[config.mk]
export PLATFORM = ihp-sg13g2
export DESIGN_NAME = fetch_unit
export DESIGN_NICKNAME = d
export VERILOG_FILES = /design/src/rtl/fetch_unit_pkg.sv /design/src/rtl/fetch_unit_pc_reg.sv /design/src/rtl/fetch_unit.sv
export SDC_FILE = /design/constraint.sdc
export NUM_CORES = 1
export LEC_CHECK = 0
export BUFFER_PORTS_ARGS = -buffer_cell sg13g2_buf_2
export CAP_MARGIN = 40
export CORE_AREA = 30 30 93 96
export CTS_CLUSTER_DIAMETER = 100
export DETAILED_ROUTE_END_ITERATION = 8
export DIE_AREA = 0 0 123 126
export SLEW_MARGIN = 0
export SYNTH_ARGS = -nofsm -noshare
export SYNTH_HDL_FRONTEND = slang
export SYNTH_SLANG_ARGS = --single-unit
[constraint.sdc]
create_clock -name clk -period 1.15 [get_ports clk]
set_input_delay 0.23 -clock clk [delete_from_list [all_inputs] [get_ports clk]]
set_output_delay 0.23 -clock clk [all_outputs]
set_load 0.02 [all_outputs]
[src/rtl/fetch_unit_pkg.sv]
// Shared definitions for the instruction fetch unit: default widths, FSM states
// and the opcode constants the fetch path needs to know about.
package fetch_unit_pkg;

  localparam int ADDR_W_DEF = 4;
  localparam int DATA_W_DEF = 4;

  typedef enum logic [2:0] {
    ST_IDLE    = 3'd0,
    ST_ISSUE   = 3'd1,
    ST_CAPTURE = 3'd2,
    ST_HOLD    = 3'd3,
    ST_HALT    = 3'd4
  } state_t;

  localparam logic [3:0] OP_LDA = 4'b0000;
  localparam logic [3:0] OP_LDB = 4'b0001;
  localparam logic [3:0] OP_LDO = 4'b0010;
  localparam logic [3:0] OP_CLR = 4'b0111;
  localparam logic [3:0] OP_XOR = 4'b1110;

endpackage

[src/rtl/fetch_unit_pc_reg.sv]
// Program counter: jump load, increment with natural wrap, async clear to 0.
module fetch_unit_pc_reg #(
  parameter int ADDR_W = 4
) (
  input  logic              clk,
  input  logic              rst_n,
  input  logic              i_load,
  input  logic [ADDR_W-1:0] i_load_addr,
  input  logic              i_inc,
  output logic [ADDR_W-1:0] o_pc
);

  logic [ADDR_W-1:0] r_pc;

  // Load and increment are never requested together; load takes priority anyway.
  always_ff @(posedge clk or negedge rst_n) begin
    if (!rst_n) begin
      r_pc <= '0;
    end else if (i_load) begin
      r_pc <= i_load_addr;
    end else if (i_inc) begin
      r_pc <= r_pc + ADDR_W'(1);
    end
  end

  assign o_pc = r_pc;

endmodule

[src/rtl/fetch_unit.sv]
// Instruction fetch unit: drives a synchronous program ROM and hands one
// instruction at a time to the decoder with a valid/ready handshake.
//
// state   | meaning
// IDLE    | waiting for run (halt wins)
// ISSUE   | PC on rom_addr, ROM samples it at the closing edge
// CAPTURE | ROM data arrives; IR/instr_pc captured, PC incremented
// HOLD    | instr_valid; wait for decoder handshake, optional jump
// HALT    | absorbing stop state, left only by reset
module fetch_unit
  import fetch_unit_pkg::*;
#(
  parameter int ADDR_W = ADDR_W_DEF,
  parameter int DATA_W = DATA_W_DEF
) (
  input  logic              clk,
  input  logic              rst_n,
  input  logic              run,
  input  logic              halt,
  output logic [ADDR_W-1:0] rom_addr,
  input  logic [DATA_W-1:0] rom_data,
  output logic [DATA_W-1:0] instr,
  output logic [ADDR_W-1:0] instr_pc,
  output logic              instr_valid,
  input  logic              instr_ready,
  input  logic              jump_valid,
  input  logic [ADDR_W-1:0] jump_addr,
  output logic              halted
);

  state_t            r_state;
  state_t            w_next;
  logic              w_capture;
  logic              w_pc_load;
  logic [ADDR_W-1:0] w_pc;
  logic [DATA_W-1:0] r_instr;
  logic [ADDR_W-1:0] r_instr_pc;

  always_ff @(posedge clk or negedge rst_n) begin
    if (!rst_n) begin
      r_state <= ST_IDLE;
    end else begin
      r_state <= w_next;
    end
  end

  always_comb begin
    w_next    = r_state;
    w_capture = 1'b0;
    w_pc_load = 1'b0;
    case (r_state)
      ST_IDLE: begin
        if (halt) begin
          w_next = ST_HALT;
        end else if (run) begin
          w_next = ST_ISSUE;
        end
      end
      ST_ISSUE: begin
        w_next = ST_CAPTURE;
      end
      ST_CAPTURE: begin
        w_capture = 1'b1;
        w_next    = ST_HOLD;
      end
      ST_HOLD: begin
        // Jump and halt are both honoured only on the handshake cycle.
        if (instr_ready) begin
          w_pc_load = jump_valid;
          w_next    = halt ? ST_HALT : ST_ISSUE;
        end
      end
      ST_HALT: begin
        w_next = ST_HALT;
      end
      default: begin
        w_next = ST_IDLE;
      end
    endcase
  end

  fetch_unit_pc_reg #(
    .ADDR_W (ADDR_W)
  ) u_pc_reg (
    .clk         (clk),
    .rst_n       (rst_n),
    .i_load      (w_pc_load),
    .i_load_addr (jump_addr),
    .i_inc       (w_capture),
    .o_pc        (w_pc)
  );

  always_ff @(posedge clk or negedge rst_n) begin
    if (!rst_n) begin
      r_instr    <= DATA_W'(OP_CLR);
      r_instr_pc <= '0;
    end else if (w_capture) begin
      r_instr    <= rom_data;
      r_instr_pc <= w_pc;
    end
  end

  assign rom_addr    = w_pc;
  assign instr       = r_instr;
  assign instr_pc    = r_instr_pc;
  assign instr_valid = (r_state == ST_HOLD);
  assign halted      = (r_state == ST_HALT);

endmodule

# After elaboration in Yosys (flattened, before gate mapping)
# Cells that the tools add are included.
# word_totals
regBits	15
inputBits	14
out_inout_bits	14
word_cells	24
# classes
addsub	1
eq_ne	6
muxes	10
reduce_logical	3
# ops
op	count
$pmux W3 S5	1
$mux W3	4
$mux W4	2
$eq A3 B2 Y1 const B	2
$add A4 B1 Y4 const B	1
$eq A3 B1 Y1 const B	1
$eq A3 B3 Y1 const B	1
$logic_not A3 Y1	1
$mux W1	3
$ne A3 B3 Y1 const B	1
$ne A2 B1 Y1 const B	1
$reduce_and A2 Y1	1
$reduce_bool A2 Y1	1

# Longest topological paths before layout
# Gate-level depths: netlist of the first run.
# logic_depth
word_depth	4
mapped_depth	5
ltp_nobuf	4

# Modules after synthesis
# From an unflattened synthesis of the first run, not the netlist that was laid out.
# hier_totals
hier_cells	62
area_unflattened_um2	1222.9
# by_module_without_submodules
mod	instances	cells_per_inst	area_per_inst_um2	seq_area_each_um2
fetch_unit	1	43	876.4	538.9
fetch_unit_pc_reg	1	19	346.6	196.0

# Worst setup path after synthesis of the first run
# OpenSTA, ideal clock, no wires.
# synth_path
path_type	register to register
from	reg r_state[0]
to	reg r_instr_pc[0], in the netlist instr_pc[0]
setup_time_ps	123
arrival_ps	680
required_ps	1027
slack_ps	348
path_stages_with_launch	5
path_buffers	1
period_less_slack_ps	802
cell_sequence	dfrbpq_1 -> nand2b_2 -> nor2_2 -> buf_8 -> mux2_1
# synth_via
elab_chain_len	2
# synth_lines
item	line	rtl
from (decl)	fetch_unit.sv:31	state_t r_state;
from (signal assigned)	fetch_unit.sv:43	r_state <= w_next;
$eq A3 B2 Y1	fetch_unit.sv:51	case (r_state)
$mux W1	fetch_unit.sv:51	
to (signal assigned)	fetch_unit.sv:99	r_instr_pc <= w_pc;
to (decl)	fetch_unit.sv:37	logic [ADDR_W-1:0] r_instr_pc;
# Every way passes these cells.
# A chain may end at the register's enable or synchronous reset.

# Worst setup path in the final report of the first run
# layout_path
from	reg r_state[1]
to	out instr_valid
# layout_via
elab_chain_len	1
# layout_lines
item	line	rtl
$eq A3 B2 Y1	fetch_unit.sv:106	assign instr_valid = (r_state == ST_HOLD);
to (decl)	fetch_unit.sv:24	output logic instr_valid,
# Every way passes these cells.

==> summary.md, run 1 <==
| Metric | Value |
|---|---|
| CP max FO | `6` |
| Setup TNS | `0 ps` |
| H-Tree Depth | `2` |
| WL Metal2 | `1280 microns` |
| Pleak | `0.157 uW` |
| # hold bufs at CTS | `0` |
| Yosys top cell area share | `0.589` |
| Die H | `126 microns` |
| CTS buffer count | `5` |
| Max-fanout violation count | `0` |
| PwrDens | `1400 nW/um^2` |
| Die area | `15500 sq um` |
| Ant diodes | `0` |
| IO buf count | `27` |
| Cell variety after synth | `19` |
| Post-Syn Instances | `66` |
| Largest net degree at the start of global routing | `9` |
| I/O pin cnt | `28` |
| Most frequent cells in the layout | `34 x buf_2, 15 x dfrbpq_1, 7 x inv_1, 7 x o21ai_1, 6 x nand2_1` |
| Clock-pin slew on the worst setup and hold paths | `50 ps` |
| Via count | `549` |
| Critical path launch point type | `flop` |
| Seq/Total Area, Yosys | `0.589` |
| Avg WL per Cell | `26.8 microns` |
| Crit path time final | `1010 ps` |
| Area of the core | `4010 sq um` |
| Max Slew Vio Count | `0` |
| Well Taps | `0` |
| Synth area leader | `dfrbpq_1` |
| Std-Cell Rows | `17` |
| Die width | `123 microns` |
| GRT Util Overall | `0.0255` |
| Number of global-route vias before repair | `582` |
| # fillers | `273` |
| Total Nets Final | `117` |
| Hpwl dp | `2270 microns` |
| Hold Fails Final Rpt | `0` |
| Status | `finished clean` |
| Clock tree from TritonCTS | `done` |
| Synthesized area | `1250 sq um` |
| Commonest non-fill, non-tap cell in the layout | `buf_2` |
| Layout area overhead | `24.4%` |
| Hold crit path type | `in -> reg` |
| Setup Fix Bufs, Post-CTS | `0` |
| DRC | `0` |
| Syn Nets | `80` |
| Worst-skew pair later-pin latency | `180 ps` |
| Layout Skew | `1.42 ps` |
| Critical path class | `reg -> out` |
| Post-layout utilization of the core | `0.387` |
| Placer congestion estimate | `0.532` |
| FF+latch count, synth | `15` |
| Total global routing overflow | `0` |
| Layout cell share with drive strength beyond 1 | `0.363` |
| Final ANT Viol Nets | `0` |
| Max Cap Viol | `0` |
| Routed Metal4 length | `1 microns` |
| Synth warn | `1` |
| RSZ-0062 raised after global routing | `false` |
| Top Layer Used | `Metal4` |
| Fmax achieved | `993 MHz` |
| Bufs on Longest Clock Path | `2` |
| Root buf cell | `buf_2` |
| Worst Tran Pin Value | `181 ps` |
| Hold WS | `180 ps` |
| Router iterations before antenna repair | `2` |
| Routed WL | `2740 microns` |
| Max transition margin | `0.928` |
| Clock sinks | `15` |
| CP arrival | `780 ps` |
| Critical Path End Type | `primary output` |
| Peak supply drop | `5.82 mV` |
| Synth area leaders | `dfrbpq_1 59%, mux2_1 7.3%, o21ai_1 5.1%` |
| CP Data Required Time | `920 ps` |
| First-pass GRT wire length | `4000 microns` |
| Metal3 WL post-DR | `1460 microns` |
| Final worst-path cycle share | `0.876` |
| Endpoints failing setup | `0` |
| Iter 0 DRT Violations | `19` |
| Initial core utilization | `0.311` |
| Number of antenna violations at the first check in global routing | `0` |
| Average cell area after synthesis | `18.9 sq um` |
| Post-cts resize count | `0` |
| Via density | `5.38` |
## metrics by stage
| step | worst slack, ps | power, uW | std cells | cell area, sq um |
|---|---|---|---|---|
| 6_report | 143 | 2170 | 102 | 1550 |
| 5_1_grt | 74.2 | 2310 | 102 | 1550 |
| 4_1_cts | 129 | 2210 | 102 | 1550 |
| 3_5_place_dp | 182 | 2010 | 96 | 1500 |
| 3_3_place_gp | 249 | 1990 | 96 | 1500 |
| 2_1_floorplan | 348 | 1720 | 66 | 1250 |
## path summary, 6_finish.rpt
check	to	cells after the start	slack [ps]	startpoint
setup / recovery	instr_valid	3	140	r_state[1]
hold / removal	instr[1]	2	180	rom_data[1]
setup reg to reg	instr[2]	6	180	r_state[0]
hold reg to reg	instr[2]	2	310	instr[2]
max in group asynchronous	instr[0]	2	650	rst_n
min in group asynchronous	r_state[1]	1	300	rst_n
## critical path: stages (launching register included)
cell,delay (ps)
dfrbpq_1,250
nand3b_1,190
inv_1,60
buf_2,100
## cells in the mapped netlist (all sizes together)
| master | count |
|---|---|
| nand3b | 1 |
| nand2b | 3 |
| mux2 | 5 |
| nor2 | 6 |
| and3 | 1 |
| o21ai | 7 |
| nand2 | 6 |
| a21oi | 5 |
| and2 | 1 |
| inv | 6 |
| dfrbpq | 15 |
| nor2b | 1 |
| nor4 | 1 |
| a22oi | 1 |
| buf | 1 |
| nor3 | 4 |
| xnor2 | 2 |
## routing by layer
| metal | up-vias | track usage |
|---|---|---|
| Metal5 | - | 0 |
| Metal4 | 0 | 0 |
| Metal3 | 2 | 0.0484 |
| Metal2 | 241 | 0.0541 |
| Metal1 | 306 | - |
## where the power goes
| part | switching [uW] | internal [uW] |
|---|---|---|
| Clock | 116 | 88.4 |
| Combinational | 409 | 366 |
| Sequential | 123 | 1070 |
| Total | 648 | 1530 |
## layout make-up
cell class / count / area, sq um / share of cell area
timing repair buffer: 31 / 278 / 0.179
clock inverter: 1 / 5.44 / 0.00350
inverter: 6 / 32.7 / 0.0210
multi-input combinational: 44 / 457 / 0.294
clock buffer: 5 / 45.4 / 0.0292
sequential: 15 / 735 / 0.473
## registers in the layout (all words and copies together), names as in the netlist
register and count:
r_state 3, instr_pc 4, u_pc_reg.o_pc 4, instr 4
## cell families after synthesis
kind of cell / after synthesis / synth area share
AND/OR/NAND/NOR: 24 / 0.174
AO/OA/AOI/OAI: 13 / 0.0959
buffers and inverters: 7 / 0.0451
XOR/XNOR: 2 / 0.0233
flip-flops: 15 / 0.589
multiplexers: 5 / 0.0727
Power figures use the tool's default switching activity.
==> run 2, diff against run 1 <==
==> constraint.sdc (replaced) <==
create_clock -name clk -period 1.1 [get_ports clk]
set_input_delay 0.22 -clock clk [delete_from_list [all_inputs] [get_ports clk]]
set_output_delay 0.22 -clock clk [all_outputs]
set_load 0.02 [all_outputs]
==> run 2 against run 1 <==
Clock skew is 1.9 ps higher. Register-to-register slack worse by 40 ps. Clock power is 6% higher. Design area stayed put. Routed wire length is 1.1% higher. Sequential share of layout area stayed put. Via count is 3.6% lower. Largest cell class unchanged.
==> summary.md, run 2 (same netlist as run 1, synthesis figures left out) <==
| Metric | Value |
|---|---|
| CTS buffer count | `5` |
| # fillers | `264` |
| Crit path time final | `989 ps` |
| CP max stage cell | `dfrbpq_1` |
| Max Cap Viol | `0` |
| Metal3 WL post-DR | `1470 microns` |
| Via count | `529` |
| HP Start | `rom_data[2]` |
| Well Taps | `0` |
| FF-to-FF End | `instr[2]` |
| Max transition margin | `0.921` |
| Fmax achieved | `1010 MHz` |
| CP max FO | `6` |
| Largest net degree at the start of global routing | `9` |
| Layout cell share with drive strength beyond 1 | `0.363` |
| Crit-path cells | `nand3b_1, inv_1, buf_2` |
| Critical Path End Type | `primary output` |
| Routed WL | `2770 microns` |
| Iter 0 DRT Violations | `8` |
| Hold endpoint | `instr[2]` |
| GRT Util Overall | `0.0260` |
| Pleak | `0.159 uW` |
| R2R Setup Slk | `140 ps` |
| Hold Fails Final Rpt | `0` |
| Setup TNS | `0 ps` |
| Routed Metal4 length | `0 microns` |
| RSZ-0062 raised after global routing | `false` |
| Number of global-route vias before repair | `565` |
| Total global routing overflow | `0` |
| Number of antenna violations at the first check in global routing | `0` |
| Post-cts resize count | `0` |
| Max Slew Vio Count | `0` |
| Status | `finished clean` |
| Finished Layout Cells | `102` |
| # hold bufs at CTS | `0` |
| Total Nets Final | `117` |
| Layout area overhead | `24.4%` |
| Worst r2r path cells | `6` |
| Commonest non-fill, non-tap cell in the layout | `buf_2` |
| Area of the core | `4010 sq um` |
| I/O pin cnt | `28` |
| CP Data Required Time | `880 ps` |
| Setup Fix Bufs, Post-CTS | `0` |
| IO buf count | `27` |
| H-Tree Depth | `2` |
| Endpoints failing setup | `0` |
| CP arrival | `770 ps` |
| Max-fanout violation count | `0` |
| Total power | `2280 uW` |
| Layout Skew | `3.32 ps` |
| Clock sinks | `15` |
| Die H | `126 microns` |
| WL Metal2 | `1300 microns` |
| Placed cell count | `96` |
| Critical path launch point type | `flop` |
| Most frequent cells in the layout | `34 x buf_2, 15 x dfrbpq_1, 7 x inv_1, 7 x o21ai_1, 6 x nand2_1` |
| Hold WS | `162 ps` |
| Via density | `5.19` |
| Clock-pin slew on the worst setup and hold paths | `50 ps` |
| Reg2reg start | `r_state[0]` |
| Worst Tran Pin Value | `199 ps` |
| Router iterations before antenna repair | `3` |
| Avg WL per Cell | `27.1 microns` |
| Std-Cell Rows | `17` |
| First-pass GRT wire length | `4100 microns` |
| Hold depth | `2` |
| Initial core utilization | `0.311` |
| CP peak stage delay | `250 ps` |
| Bufs on Longest Clock Path | `2` |
| Final worst-path cycle share | `0.899` |
| Critical path class | `reg -> out` |
| Hold crit path type | `in -> reg` |
| Clock tree from TritonCTS | `done` |
| Placer congestion estimate | `0.532` |
| Peak supply drop | `12.0 mV` |
| Die width | `123 microns` |
| Hpwl dp | `2270 microns` |
| Root buf cell | `buf_2` |
| Die area | `15500 sq um` |
| Ant diodes | `0` |
| Worst-skew pair later-pin latency | `190 ps` |
| Final ANT Viol Nets | `0` |
| DRC | `0` |
| PwrDens | `1470 nW/um^2` |
## run 2: cell counts in the layout (fill, tap and decap cells not counted)
No cell type changed its count.
## run 2: worst max-delay path, delay by kind of cell, from the launching register on
kind	cells	cell delay, ps
buf+inv	2	170
flops	1	250
simple gates	1	180
## run 2: metrics by stage
| step | util | cell area [sq um] | setup WS [ps] |
|---|---|---|---|
| after detailed placement | 0.375 | 1500 | 143 |
| after global routing | 0.387 | 1550 | 17.7 |
| after floorplan | - | 1250 | 298 |
| after global placement | 0.375 | 1500 | 197 |
| after CTS | 0.387 | 1550 | 93.2 |
| final | 0.387 | 1550 | 111 |
## run 2: per-layer routing
metal   share of wire  track usage
Metal2           0.47       0.0544
Metal3           0.53       0.0500
Metal4              0            0
Metal5              0            0
## run 2: layout make-up
cell class | instances | area [sq um] | share of cell area
clock buffer | 5 | 45.4 | 0.0292
clock inverter | 1 | 5.44 | 0.00350
inverter | 6 | 32.7 | 0.0210
multi-input combinational | 44 | 457 | 0.294
sequential | 15 | 735 | 0.473
timing repair buffer | 31 | 278 | 0.179
## run 2: worst max path at each step
stage / to / from
2_1_floorplan: instr_pc[0] / r_state[0]
3_3_place_gp: instr[2] / r_state[0]
3_5_place_dp: instr[2] / r_state[0]
4_1_cts: instr_valid / r_state[1]
5_1_grt: instr_valid / r_state[1]
6_report: instr_valid / r_state[1]
## run 2: power breakdown
group	internal, uW	switching (uW)	total, uW
clock network	92.4	125	218
logic	382	430	813
registers	1120	128	1250
total	1600	683	2280
==> run 3, diff against run 2 <==
--- a/config.mk
+++ b/config.mk
@@ -5,12 +5,14 @@
 export SDC_FILE = /design/constraint.sdc
 export NUM_CORES = 1
 export LEC_CHECK = 0
+export ABC_AREA = 1
 export BUFFER_PORTS_ARGS = -buffer_cell sg13g2_buf_2
 export CAP_MARGIN = 40
 export CORE_AREA = 30 30 93 96
 export CTS_CLUSTER_DIAMETER = 100
 export DETAILED_ROUTE_END_ITERATION = 8
 export DIE_AREA = 0 0 123 126
+export SETUP_SLACK_MARGIN = 0.3
 export SLEW_MARGIN = 0
 export SYNTH_ARGS = -nofsm -noshare
 export SYNTH_HDL_FRONTEND = slang
==> run 3 against run 2 <==
Hold slack gained 3.3 ps. Register-to-register slack gained 80 ps. Sequential power is essentially flat. Global-route usage grew 0.49 points. Highest routed layer is now Metal4. Final cell count grew 49%.
==> summary.md, run 3 <==
| Metric | Value |
|---|---|
| Status | `finished clean` |
| Peak supply drop | `6.58 mV` |
| Total global routing overflow | `0` |
| Critical path launch point type | `flop` |
| Initial core utilization | `0.343` |
| Routed WL | `3650 microns` |
| Final worst-path cycle share | `0.810` |
| Max transition margin | `0.933` |
| Placement Cell Area | `1640 sq um` |
| Final ANT Viol Nets | `0` |
| Hold Fails Final Rpt | `0` |
| Max-fanout violation count | `0` |
| Synth warn | `1` |
| Die area | `15500 sq um` |
| Worst-skew pair later-pin latency | `190 ps` |
| CP max FO | `3` |
| Die H | `126 microns` |
| Well Taps | `0` |
| Cell variety after synth | `18` |
| Post-layout utilization of the core | `0.518` |
| Layout Skew | `14.5 ps` |
| Die width | `123 microns` |
| Area of the core | `4010 sq um` |
| Crit path from | `r_state[0]` |
| GRT Util Overall | `0.0309` |
| CP arrival | `670 ps` |
| CP delay by family, top | `flip-flops` |
| Worst Tran Pin Value | `168 ps` |
| Root buf cell | `buf_2` |
| Synth area leader | `dfrbpq_1` |
| Total Nets Final | `165` |
| Max Slew Vio Count | `0` |
| Post-synth top cells | `18 x nand2_1, 15 x dfrbpq_1, 12 x inv_1, 9 x nand3_1, 7 x nor2_1` |
| Crit path time final | `891 ps` |
| Pleak | `0.135 uW` |
| CP peak stage delay | `210 ps` |
| Max Cap Viol | `0` |
| Hold WS | `165 ps` |
| Via density | `5.07` |
| Via count | `770` |
| Iter 0 DRT Violations | `50` |
| Most frequent cells in the layout | `33 x buf_2, 25 x buf_1, 15 x nand2_1` |
| Router iterations before antenna repair | `4` |
| Ant diodes | `0` |
| Endpoints failing setup | `0` |
| Clock-pin slew on the worst setup and hold paths | `60 ps` |
| Hold crit path type | `in -> reg` |
| Average cell area after synthesis | `15.6 sq um` |
| Layout area overhead | `50.9%` |
| Critical Path End Type | `primary output` |
| DRC | `0` |
| Fmax achieved | `1120 MHz` |
| Clock tree from TritonCTS | `done` |
| Setup TNS | `0 ps` |
| Bufs on Longest Clock Path | `2` |
| Total power | `2910 uW` |
| Placer congestion estimate | `0.514` |
| Critical path class | `reg -> out` |
| Metal3 WL post-DR | `1490 microns` |
| Number of antenna violations at the first check in global routing | `0` |
| Synth Flop Type | `dfrbpq_1` |
| Commonest non-fill, non-tap cell in the layout | `buf_2` |
| Final Cell Area | `2080 sq um` |
| # fillers | `243` |
| PwrDens | `1400 nW/um^2` |
| Crit-path cells | `inv_2, nand2_2, nor2_2, buf_8` |
| Syn Nets | `102` |
| Post-Syn Instances | `88` |
| Synthesized area | `1380 sq um` |
| First-pass GRT wire length | `5040 microns` |
| Largest net degree at the start of global routing | `9` |
| WL Metal2 | `1960 microns` |
| HP Start | `rom_data[1]` |
| Routed Metal4 length | `203 microns` |
| # hold bufs at CTS | `0` |
| CP bufs+invs | `2` |
| RSZ-0062 raised after global routing | `true` |
| H-Tree Depth | `2` |
| Layout cell share with drive strength beyond 1 | `0.467` |
| CP max stage cell | `dfrbpq_2` |
| Avg WL per Cell | `24.0 microns` |
| CTS buffer count | `5` |
| Yosys top cell area share | `0.534` |
| FF+latch count, synth | `15` |
| Clock sinks | `15` |
| Hpwl dp | `2430 microns` |
| Std-Cell Rows | `17` |
| Number of global-route vias before repair | `737` |
| I/O pin cnt | `28` |
| IO buf count | `27` |
| Reg2reg start | `r_state[0]` |
| Synth area leaders | `dfrbpq_1 53%, nand2_1 9.5%, nand3_1 5.9%` |
| Seq/Total Area, Yosys | `0.534` |
| Count leader, synth | `nand2_1` |
| CP Data Required Time | `880 ps` |
==> run 3: cell count changes after synthesis, sizes merged, moves of 3 or more <==
| cell | delta |
|---|---|
| inv | +7 |
| nand2 | +15 |
| nor2 | +3 |
| o21ai | -4 |
| nand3 | +9 |
| nor3 | -3 |
==> run 3: cells by family after synthesis <==
logic type / Yosys count / synth area share
DFF: 15 / 0.534
AOI/OAI and AO/OA: 8 / 0.0527
xor gates and xnor gates: 2 / 0.0211
muxes: 3 / 0.0435
buffers and inverters: 14 / 0.0725
and+or+nand+nor: 46 / 0.277
==> run 3: path summary, 6_finish.rpt <==
path	cells after the start	to	slack, ps
max	4	halted	210
max in group asynchronous	2	instr[0]	580
max reg2reg	10	r_state[0]	220
min	2	instr[1]	170
min reg2reg	2	instr_pc[0]	300
min in group asynchronous	1	u_pc_reg.o_pc[2]	260
==> run 3: layout make-up <==
class,count,area [sq um],share of cell area
inverter,13,83.5,0.0402
clock buffer,7,59.9,0.0288
timing repair buffer,57,584,0.281
clock inverter,1,5.44,0.00262
multi-input combinational,59,599,0.288
sequential,15,746,0.359
==> run 3: routing by layer <==
layer / global-route usage / vias up / part of all wire
Metal2: 0.0795 / 331 / 0.54
Metal1: - / 417 / -
Metal3: 0.0482 / 22 / 0.41
Metal4: 0 / 0 / 0.056
Metal5: 0 / - / 0
==> run 3: worst register-to-register path: stages, from the launching register on <==
cell and delay [ps]:
dfrbpq_2 210, inv_2 30, nand2_2 60, buf_1 70
buf_1 60, buf_2 80, nand2_2 40, nand3_1 80
nand2_1 50, nand2_1 50, nand2_1 40
==> run 3: report_power, final <==
group	internal, uW	switching [uW]
sequential	1120	137
combinational	730	664
clock	113	143
total	1960	943
==> run 3: per-stage QoR <==
| step | instances | setup WS, ps |
|---|---|---|
| after CTS | 144 | 223 |
| after global placement | 119 | 253 |
| final | 152 | 209 |
| after detailed placement | 119 | 210 |
| after global routing | 152 | 141 |
| after floorplan | 88 | 302 |
==> run 3: what timing repair did <==
action	4_1_cts	5_1_grt
resized for setup	21	11
setup buffers	17	8
pin swaps	5	7
endpoints found under the setup margin	17	20
